File: config.mk
export PLATFORM = ihp-sg13g2
export DESIGN_NAME = mem_request_arbiter
export DESIGN_NICKNAME = d
export VERILOG_FILES = /design/src/rtl/fcpu_pkg.sv /design/src/rtl/mem_request_arbiter.sv
export SDC_FILE = /design/constraint.sdc
export NUM_CORES = 1
export LEC_CHECK = 0
export BUFFER_PORTS_ARGS = -buffer_cell sg13g2_buf_2
export CAP_MARGIN = 25
export CORE_MARGIN = 22
export CORE_UTILIZATION = 40
export DETAILED_ROUTE_END_ITERATION = 6
export PLACE_DENSITY = 0.71
export SLEW_MARGIN = 20
export SYNTH_ARGS = -nofsm -noshare
export SYNTH_HDL_FRONTEND = slang
export SYNTH_SLANG_ARGS = --single-unit
File: constraint.sdc
create_clock -name clk -period 1.05 [get_ports clk]
set_input_delay 0.0525 -clock clk [delete_from_list [all_inputs] [get_ports clk]]
set_output_delay 0.0525 -clock clk [all_outputs]
set_load 0.1 [all_outputs]
File: src/rtl/fcpu_pkg.sv
// Shared widths and opcode encodings for the fcpu core.
package fcpu_pkg;

  localparam int RSV_ID_W = 4;
  localparam int DATA_W   = 16;
  localparam int INSTR_W  = 6;

  localparam logic [INSTR_W-1:0] I_LOAD   = 6'd1;
  localparam logic [INSTR_W-1:0] I_STORE  = 6'd2;
  localparam logic [INSTR_W-1:0] I_INPUT  = 6'd3;
  localparam logic [INSTR_W-1:0] I_OUTPUT = 6'd4;

endpackage

File: src/rtl/mem_request_arbiter.sv
// Round-robin arbiter feeding the single MMU request port through a
// one-entry registered output stage with valid/ready handshake.
module mem_request_arbiter
  import fcpu_pkg::*;
#(
  parameter int N_REQ = 4,
  parameter int IDX_W = $clog2(N_REQ)
) (
  input  logic                        clk,
  input  logic                        nrst,
  input  logic [N_REQ-1:0]            req_valid,
  input  logic [N_REQ*RSV_ID_W-1:0]   req_rsv_id,
  input  logic [N_REQ*DATA_W-1:0]     req_data,
  input  logic [N_REQ*DATA_W-1:0]     req_address,
  input  logic [N_REQ*INSTR_W-1:0]    req_opcode,
  output logic [N_REQ-1:0]            req_ready,
  output logic                        mmu_valid,
  output logic [RSV_ID_W-1:0]         mmu_rsv_id,
  output logic [DATA_W-1:0]           mmu_data,
  output logic [DATA_W-1:0]           mmu_address,
  output logic [INSTR_W-1:0]          mmu_opcode,
  input  logic                        mmu_ready,
  output logic [IDX_W-1:0]            grant_idx,
  output logic [IDX_W-1:0]            ptr
);

  logic                valid_q, valid_d;
  logic [RSV_ID_W-1:0] rsv_id_q, rsv_id_d;
  logic [DATA_W-1:0]   data_q, data_d;
  logic [DATA_W-1:0]   address_q, address_d;
  logic [INSTR_W-1:0]  opcode_q, opcode_d;
  logic [IDX_W-1:0]    grant_q, grant_d;
  logic [IDX_W-1:0]    ptr_q, ptr_d;

  logic                found_s;
  logic [IDX_W-1:0]    win_s;
  logic                slot_free_s;
  logic                accept_s;
  logic                drain_s;

  // Rotating priority search starting at ptr_q, wrapping modulo N_REQ.
  always_comb begin
    found_s = 1'b0;
    win_s   = '0;
    for (int k = 0; k < N_REQ; k++) begin
      int idx;
      idx = int'(ptr_q) + k;
      if (idx >= N_REQ) begin
        idx = idx - N_REQ;
      end else begin
        idx = idx;
      end
      if (!found_s && req_valid[idx]) begin
        found_s = 1'b1;
        win_s   = IDX_W'(idx);
      end else begin
        found_s = found_s;
      end
    end
  end

  assign slot_free_s = !valid_q || mmu_ready;
  assign drain_s     = valid_q && mmu_ready;
  assign accept_s    = found_s && slot_free_s && !nrst;

  // One-hot ready toward the selected requester only.
  always_comb begin
    req_ready = '0;
    if (accept_s) begin
      req_ready[win_s] = 1'b1;
    end else begin
      req_ready = '0;
    end
  end

  // Output stage next state: reset, load winner, drain, or hold.
  always_comb begin
    valid_d   = valid_q;
    rsv_id_d  = rsv_id_q;
    data_d    = data_q;
    address_d = address_q;
    opcode_d  = opcode_q;
    grant_d   = grant_q;
    ptr_d     = ptr_q;
    if (nrst) begin
      valid_d   = 1'b0;
      rsv_id_d  = '0;
      data_d    = '0;
      address_d = '0;
      opcode_d  = '0;
      grant_d   = '0;
      ptr_d     = '0;
    end else if (accept_s) begin
      valid_d   = 1'b1;
      rsv_id_d  = req_rsv_id[int'(win_s)*RSV_ID_W +: RSV_ID_W];
      data_d    = req_data[int'(win_s)*DATA_W +: DATA_W];
      address_d = req_address[int'(win_s)*DATA_W +: DATA_W];
      opcode_d  = req_opcode[int'(win_s)*INSTR_W +: INSTR_W];
      grant_d   = win_s;
      ptr_d     = (win_s == IDX_W'(N_REQ - 1)) ? '0 : win_s + 1'b1;
    end else if (drain_s) begin
      valid_d = 1'b0;
    end else begin
      valid_d = valid_q;
    end
  end

  // Output stage and priority pointer registers.
  always_ff @(posedge clk) begin
    valid_q   <= valid_d;
    rsv_id_q  <= rsv_id_d;
    data_q    <= data_d;
    address_q <= address_d;
    opcode_q  <= opcode_d;
    grant_q   <= grant_d;
    ptr_q     <= ptr_d;
  end

  assign mmu_valid   = valid_q;
  assign mmu_rsv_id  = rsv_id_q;
  assign mmu_data    = data_q;
  assign mmu_address = address_q;
  assign mmu_opcode  = opcode_q;
  assign grant_idx   = grant_q;
  assign ptr         = ptr_q;

endmodule

==> flow_summary.toml, run 1 <==
[global_route]
grt.overflow.total = 0
grt_pass1_wl_mm = 34.42
use_metal4_pct = 0
grt_use_metal2_pct = 22.56
grt_busiest_layer = "Metal2"
grt_usage_pct = 8.828
grt_max_degree = 9
grt_pass1_vias = 5196
antenna_found_initial = 0
grtUsagemetal3_pct = 13.76

[critical_path]
critical_path.slowest_cell = "dfrbpq_2"
cpPeakStageDelay_ns = 0.22
crit_fanout = 8
crit_path_end_kind = "flop"
crit_required_ns = 1.10
worstPathCellList = "buf_2, buf_1, nor2b_1, a221oi_1, a21oi_2, buf_2, buf_1, buf_8, buf_8, o21ai_1, nand3_1"
timing.critical_path.buf_inv = 6
rr_worst_depth = 11
reg2reg_from = "ptr[1]"
cp_top_family = "buffers and inverters"
ff2ff_setup_slack_ns = -0.24
arrival_ns = 1.34
timing.rr.end = "mmu_address[6]"
crit_type = "flop to flop"
worst_setup_path_start_kind = "flop"

[synth]
yosys_register_bits = 47
yosysSeqAreaShare_pct = 29.19
netlist_area_um2 = 7887
synthesis.instances = 584
ys_types = 30
ys_warn_count = 1
avgSynthCellArea_um2 = 13.51

[detailed_routing]
wl_metal3_mm = 10.08
routedWlPerCell_um = 24.11
wirelength_metal2_mm = 12.77
wl_metal4_um = 684
drt_iter0_drc = 243
antenna_left = 0
via_per_inst = 5.243
drc = 0
wl_mm = 23.53
vias = 5117
drt-pass1-iter-count = 4

[timing]
drv_fanout = 0
worst_slack_ns = -0.2418
fin_crit_sh_pct = 123.0
period_minus_slack_ns = 1.292
rsz0062_at_grt = "yes"
timing.fmax_mhz = 774.1
finalSetupViolCount = 49
maxSlewViolCount = 0
tns_ns = -8.675
skew_ns = 0.001290
worst_pin_slew_ns = 0.2661
slew-limit-headroom_pct = 89.39
finalHoldViolations = 0

[finish]
drive_above_1_share_pct = 40.78
area_growth_pct = 53.81
seq_area_um2 = 2308
fillCellCount = 1032
multi_input_area_um2 = 3992
final_core_util_pct = 63.60
finalNetCount = 1146
antenna_cells = 0

[power]
intPower_mw = 4.739
power_frac_seq_pct = 40.1
power_leakage_nw = 537.2
p_per_area_nw_per_um2 = 592.6
p_switching_mw = 2.450
clock_power_share_pct = 16.6
netSwitchingFraction_pct = 34.08
power_frac_comb_pct = 43.4
p_total_mw = 7.189
ir_worst_vdd_v = 0.008053

[floorplan]
ios = 226
die_area_um2 = 34010
die_y_um = 184.4
initial_core_util_pct = 41.35
row_count = 36
fp.dieW_um = 184.4
fp.coreArea_um2 = 19070
n_tap_cell = 0

[cts]
cts_buffers = 9
cts_tree = "done"
cts_buffer_depth = 2
clock_sinks = 47
clkLatencyLatePin_ns = 0.17
clock-root-buffer = "buf_8"
htreeDepth = 3
hold_buffers = 0
clk_pin_slew_worst_paths_ns = 0.03

[hold_path]
min_to = "mmu_valid"
hp-start = "mmu_ready"
hold_class = "input port to flop"
whs_path_depth = 3

[placement]
hpwl_mm = 19.40
numPortBuffers = 225
place_congestion = 0.5980

[run_status]
status = "complete, but fails checks"
violations = "setup timing"

[flow_run]
maxCapViolations = 0
==> state kept, by name, summed over array words and instances, names as in the netlist <==
name         flops
mmu_address     16
grant_idx        2
mmu_opcode       6
ptr              2
mmu_valid        1
mmu_data        16
mmu_rsv_id       4
==> synthesized netlist by cell type <==
cell type  count  area (um2)
a21oi_1       91       825.6
inv_1         90       489.9
o21ai_1       85       771.1
and3_1        84        1067
dfrbpq_1      47        2302
nand3_1       43       390.1
nand2_2       31       337.5
buf_8         23       542.5
buf_4         18       261.3
nand2_1       14       101.6
buf_2         12       108.9
nor2b_1        7       63.50
buf_16         6       272.2
and2_1         4       36.29
nand2b_1       4       36.29
nor3_1         4       36.29
nor2_1         3       21.77
a221oi_1       2       29.03
a22oi_1        2       21.70
nor2_2         2       21.77
nor4_1         2       21.77
or2_2          2       21.77
and4_1         1       14.52
buf_1          1       7.258
nand4_1        1       10.89
nor3_2         1       16.33
nor4_2         1       21.77
or3_2          1       14.52
or4_1          1       14.52
tiehi          1       7.258
==> worst reg2reg max path: stages (launching register included) <==
cell	delay (ns)
dfrbpq_2	0.22
buf_2	0.09
buf_1	0.07
nor2b_1	0.04
a221oi_1	0.15
a21oi_2	0.10
buf_2	0.10
buf_1	0.08
buf_8	0.08
buf_8	0.08
o21ai_1	0.05
nand3_1	0.08
==> timing repair <==
item / CTS / global route
gates resized for setup: 46 / 47
pin swaps: 59 / 42
setup buffers: 35 / 8
setup endpoints to repair: 49 / 50
==> cell usage in the layout, fill, tap and decap left out, drive strengths merged, types with 5 or more instances in the layout <==
| cell type | netlist | final |
|---|---|---|
| inv | 90 | 91 |
| nand3 | 43 | 43 |
| nor3 | 5 | 5 |
| and3 | 84 | 84 |
| nor2b | 7 | 7 |
| dfrbpq | 47 | 47 |
| nor2 | 5 | 5 |
| o21ai | 85 | 85 |
| a21oi | 91 | 91 |
| tiehi | 1 | 47 |
| nand2 | 45 | 45 |
| buf | 60 | 405 |
==> per-layer routing <==
layer / part of all wire [%] / vias to the layer above
Metal1: - / 2722
Metal3: 43 / 135
Metal5: 0 / -
Metal2: 54 / 2260
Metal4: 2.9 / 0
==> how the worst max path moves through the flow <==
stage                                 to    startpoint  slack (ns)  cells after the start
after floorplan             req_ready[0]        ptr[1]       -0.34                      8
after global placement    mmu_address[8]  req_valid[0]       -0.13                     10
after detailed placement  mmu_address[7]        ptr[0]       -0.19                      8
after CTS                   mmu_data[10]        ptr[0]       -0.20                      9
after global routing      mmu_address[2]        ptr[1]       -0.33                     11
final                     mmu_address[6]        ptr[1]       -0.24                     11
==> kinds of logic after synthesis <==
group | after synthesis | synth area share, %
simple gates | 206 | 28.50
compound gates | 180 | 20.89
buf+inv | 150 | 21.33
flops | 47 | 29.19
other cells | 1 | 0.09202
==> area by class of cell <==
type                    count  share of cell area (%)
inverters                  90                   4.038
repair buffers            390                   39.07
clock buffers              15                   2.109
multi-input cells         386                   32.90
tie cells                  47                   2.812
clock inverters             1                 0.04487
flip-flops and latches     47                   19.02
==> power by group through the flow <==
stage               Clock [mW]  Combinational [mW]  Sequential, mW
floorplan                    0                1.22            3.79
global placement             0                2.77            2.90
detailed placement           0                2.80            2.91
CTS                       1.22                2.97            2.88
global route              1.29                3.30            2.90
finish                    1.19                3.12            2.88
==> metrics by stage <==
stage / worst slack (ns) / std cells / hold WS [ns] / instance area (um2)
6_report: -0.2418 / 976 / 0.09212 / 12130
5_1_grt: -0.3332 / 976 / 0.08542 / 12130
3_5_place_dp: -0.1908 / 935 / 0.2757 / 10920
4_1_cts: -0.1962 / 971 / 0.08242 / 11750
3_3_place_gp: -0.1301 / 935 / 0.2681 / 10920
2_1_floorplan: -0.3383 / 630 / 0.1845 / 8441
(Power assumes the default switching activity.)
==> inputs of run 2 (changes only) <==
--- a/config.mk
+++ b/config.mk
@@ -10,7 +10,9 @@
 export CORE_MARGIN = 22
 export CORE_UTILIZATION = 40
 export DETAILED_ROUTE_END_ITERATION = 6
+export HOLD_SLACK_MARGIN = 0.1
 export PLACE_DENSITY = 0.71
+export SKIP_CTS_REPAIR_TIMING = 1
 export SLEW_MARGIN = 20
 export SYNTH_ARGS = -nofsm -noshare
 export SYNTH_HDL_FRONTEND = slang
==> run 2 against run 1 <==
Effect of this change:
- the run still ends with setup timing unresolved
- power fell by 0.67%
- sequential share of layout area rose by 0.21 points
- first-iteration DRC count fell by 4.5%
- via count fell by 1.6%
- sequential power barely moved
- critical path depth fell by 3
- largest power group unchanged
==> flow_summary.toml, run 2 (synthesized netlist as in run 1, its figures left out) <==
[timing]
drv_fanout = 0
tns_ns = -7.520
period_minus_slack_ns = 1.254
worst_pin_slew_ns = 0.2431
maxSlewViolCount = 0
fin_crit_sh_pct = 119.4
worst_slack_ns = -0.2042
slew-limit-headroom_pct = 90.31
rsz0062_at_grt = "yes"
timing.fmax_mhz = 797.3
skew_ns = 0.002249
finalHoldViolations = 0
hold-worst-slack_ns = 0.1550
finalSetupViolCount = 49

[detailed_routing]
vias = 5034
via_per_inst = 5.179
drt_iter0_drc = 232
drc = 0
wl_mm = 23.30
antenna_left = 0
routedWlPerCell_um = 23.98
drt-pass1-iter-count = 4

[finish]
finalNetCount = 1142
fillCellCount = 1069
layout_common_cells = "buf_2, inv_1, a21oi_1"
area_growth_pct = 52.13
layout.cells.non_filler = 972
antenna_cells = 0
layout_commonest_cell = "buf_2"
drive_above_1_share_pct = 39.81

[power]
ir_worst_vdd_v = 0.01266
power_leakage_nw = 537.2
p_per_area_nw_per_um2 = 595.1

[placement]
numPortBuffers = 225
place_congestion = 0.5980
hpwl_mm = 19.40
dp_cells = 935
pre_cts_slack_ns = -0.1908

[critical_path]
crit_path_end_kind = "flop"
crit_fanout = 8
crit_type = "flop to flop"
ff2ff_setup_slack_ns = -0.20
timing.rr.end = "mmu_opcode[4]"
crit_required_ns = 1.10
worst_setup_path_start_kind = "flop"
arrival_ns = 1.30
crit_path_start = "ptr[1]"
reg2reg_from = "ptr[1]"
critPathCapture = "mmu_opcode[4]"
rr_worst_depth = 8

[floorplan]
ios = 226
row_count = 36
n_tap_cell = 0
die_area_um2 = 34010
initial_core_util_pct = 41.35
die_y_um = 184.4
fp.coreArea_um2 = 19070
fp.dieW_um = 184.4

[global_route]
grt_max_degree = 9
antenna_found_initial = 0
grt_pass1_vias = 5076
grt_usage_pct = 8.607
grt_pass1_wl_mm = 33.42
grt.overflow.total = 0

[cts]
cts_tree = "done"
clock-root-buffer = "buf_8"
clock_sinks = 47
htreeDepth = 3
cts_buffers = 9
cts_buffer_depth = 2
clk_pin_slew_worst_paths_ns = 0.03
clkLatencyLatePin_ns = 0.17

[run_status]
violations = "setup timing"
status = "complete, but fails checks"

[hold_path]
hold_class = "input port to flop"
whs_path_depth = 5

[flow_run]
maxCapViolations = 0
==> run 2: cell count changes in the layout (fill, tap and decap cells not counted), sizes merged <==
cell | previous run | this run
dlygate4sd3 | 0 | 1
buf | 405 | 400
==> run 2: final cells by class <==
type | instances | area, um2 | share of cell area [%]
timing repair buffer | 386 | 4643 | 38.70
multi-input combinational | 386 | 3955 | 32.97
sequential | 47 | 2308 | 19.23
inverter | 90 | 489.9 | 4.083
tie | 47 | 341.1 | 2.843
clock buffer | 15 | 255.8 | 2.132
clock inverter | 1 | 5.443 | 0.04537
==> run 2: worst max-delay path, stage by stage (launching register included) <==
cell and delay, ns:
dfrbpq_2 0.20, buf_1 0.09, or4_1 0.23, buf_8 0.12, buf_4 0.09, buf_1 0.09
and3_1 0.09, o21ai_1 0.12, nand3_1 0.10
==> run 2: worst min-delay path by stage <==
stage                   start       endpoint  slack (ns)
6_report       req_opcode[11]  mmu_opcode[5]        0.15
5_1_grt          req_data[17]    mmu_data[1]        0.15
4_1_cts             mmu_ready      mmu_valid        0.08
3_5_place_dp        mmu_ready      mmu_valid        0.28
3_3_place_gp        mmu_ready      mmu_valid        0.27
2_1_floorplan       mmu_ready      mmu_valid        0.18
==> run 2: layer usage <==
layer   routed length, um  track usage, %  up-vias  part of all wire, %
Metal5                  0               0        -                    0
Metal4                617               0        0                  2.6
Metal3               9891           13.51      117                   42
Metal2              12800           21.87     2195                   55
Metal1                  -               -     2722                    -
==> run 2: where the power goes <==
part           switching, mW  total [mW]  internal [mW]
Sequential             0.104        2.88           2.78
Combinational           1.83        3.07           1.24
Clock                  0.489        1.19          0.698
==> run 2: through the flow <==
stage / power (mW) / util, % / cell area (um2)
2_1_floorplan: 5.009 / - / 8441
3_3_place_gp: 5.669 / 57.23 / 10920
3_5_place_dp: 5.708 / 57.23 / 10920
4_1_cts: 6.911 / 58.60 / 11180
5_1_grt: 7.445 / 62.91 / 12000
6_report: 7.141 / 62.91 / 12000
==> inputs of run 3 (changes only) <==
--- a/config.mk
+++ b/config.mk
@@ -8,10 +8,10 @@
 export BUFFER_PORTS_ARGS = -buffer_cell sg13g2_buf_2
 export CAP_MARGIN = 25
 export CORE_MARGIN = 22
-export CORE_UTILIZATION = 40
+export CORE_UTILIZATION = 45
 export DETAILED_ROUTE_END_ITERATION = 6
 export HOLD_SLACK_MARGIN = 0.1
-export PLACE_DENSITY = 0.71
+export PLACE_DENSITY = 0.78
 export SKIP_CTS_REPAIR_TIMING = 1
 export SLEW_MARGIN = 20
 export SYNTH_ARGS = -nofsm -noshare
==> run 3 against run 2 <==
Effect of this change:
- the flow still finishes with violations (setup timing)
- cell count increased by 0.72%
- clock-buffer cell count unchanged
- sequential share of layout area increased by 0.13 points
- register-to-register slack got worse by 0.07 ns
- critical endpoint is now req_ready[3]
==> flow_summary.toml, run 3 (synthesized netlist as in run 1, its figures left out) <==
[power]
power_leakage_nw = 423.3
p_per_area_nw_per_um2 = 566.1
ir_worst_vdd_v = 0.007133
p_total_mw = 6.748

[critical_path]
critical_path.slowest_cell = "dfrbpq_2"
crit_type = "flop to primary output"
cpPeakStageDelay_ns = 0.20
arrival_ns = 1.27
ff2ff_setup_slack_ns = -0.27
crit_fanout = 5
crit_top_cell = "buf_8"
worst_setup_path_start_kind = "flop"
reg2reg_from = "ptr[1]"
worstPathCellList = "nand2b_1, nand4_1, buf_4, buf_8, buf_8, buf_8, nand2_2, and2_2, buf_16"
rr_worst_depth = 8
timing.rr.end = "mmu_address[1]"
crit_required_ns = 1.00
crit_path_end_kind = "primary output"

[timing]
fin_crit_sh_pct = 126.2
skew_ns = 0.007636
period_minus_slack_ns = 1.326
slew-limit-headroom_pct = 86.71
maxSlewViolCount = 0
rsz0062_at_grt = "yes"
drv_fanout = 0
worst_slack_ns = -0.2756
finalHoldViolations = 0
finalSetupViolCount = 49
worst_pin_slew_ns = 0.3333
timing.fmax_mhz = 754.4

[detailed_routing]
drt-pass1-iter-count = 4
vias = 5130
drt_iter0_drc = 256
antenna_left = 0
topRoutingLayerUsed = "Metal4"
via_per_inst = 5.240
wl_mm = 23.54
wirelength_metal2_mm = 12.16
drc = 0
wl_metal4_um = 736
routedWlPerCell_um = 24.04
wl_metal3_mm = 10.64

[placement]
place_congestion = 0.6082
dpl_cell_area_um2 = 10860
numPortBuffers = 225
pre_cts_slack_ns = -0.2797
hpwl_mm = 19.17

[finish]
finalNetCount = 1149
area_growth_pct = 51.14
final_core_util_pct = 70.27
drive_above_1_share_pct = 39.53
fin_area_um2 = 11920
layout_commonest_cell = "buf_2"
seq_area_um2 = 2308
multi_input_area_um2 = 3981
fillCellCount = 829
layout_common_cells = "buf_2, inv_1, o21ai_1"
antenna_cells = 0

[global_route]
grt_pass1_wl_mm = 32.84
grt_max_degree = 9
grt_usage_pct = 9.304
antenna_found_initial = 0
grt.overflow.total = 0
grt_pass1_vias = 5060

[floorplan]
n_tap_cell = 0
die_area_um2 = 31110
initial_core_util_pct = 46.49
fp.dieW_um = 176.4
row_count = 34
die_y_um = 176.4
ios = 226
fp.coreArea_um2 = 16960

[hold_path]
whs_path_depth = 5
hp-start = "req_data[54]"
hold_class = "input port to flop"
min_to = "mmu_data[6]"

[cts]
clock_sinks = 47
cts_tree = "done"
clock-root-buffer = "buf_4"
clkLatencyLatePin_ns = 0.23
cts_buffers = 9
cts_buffer_depth = 2
htreeDepth = 3
clk_pin_slew_worst_paths_ns = 0.05

[run_status]
status = "complete, but fails checks"
violations = "setup timing"

[flow_run]
maxCapViolations = 0
run 3: final cells by class:
type	instances	share of cell area, %
Clock inverter	1	0.04566
Tie cell	47	2.861
Inverter	90	4.110
Clock buffer	15	1.461
Multi-Input combinational cell	386	33.39
Timing Repair Buffer	393	38.77
Sequential cell	47	19.36
run 3: report_power, final:
part | switching (mW) | internal [mW]
sequential | 0.104 | 2.76
clock | 0.439 | 0.383
combinational | 1.84 | 1.21
total | 2.39 | 4.36
run 3: stage by stage:
step                std cells  TNS, ns  hold WS [ns]
floorplan                 630   -12.71        0.1845
global placement          933   -3.826        0.2643
detailed placement        935   -8.250        0.2737
CTS                       951   -9.753       0.02083
global route              979   -13.53        0.1012
finish                    979   -8.751        0.1015
run 3: worst max-delay path: cells and delay by family, from the launching register on:
kind          cells  cell delay, ns
buf+inv           5            0.43
flops             1            0.20
simple gates      4            0.40
run 3: worst max path at each step:
stage | from | cells after the start | endpoint | slack [ns]
after floorplan | ptr[1] | 8 | req_ready[0] | -0.34
after global placement | ptr[0] | 8 | mmu_address[4] | -0.11
after detailed placement | req_valid[0] | 10 | mmu_data[6] | -0.28
after CTS | ptr[0] | 9 | req_ready[3] | -0.54
after global routing | ptr[0] | 9 | req_ready[3] | -0.40
final | ptr[0] | 9 | req_ready[3] | -0.28
run 3: metal layers:
layer   up-vias  GRT usage, %
Metal5        -             0
Metal4        0       0.04380
Metal3      141         15.81
Metal2     2255         22.04
Metal1     2734             -
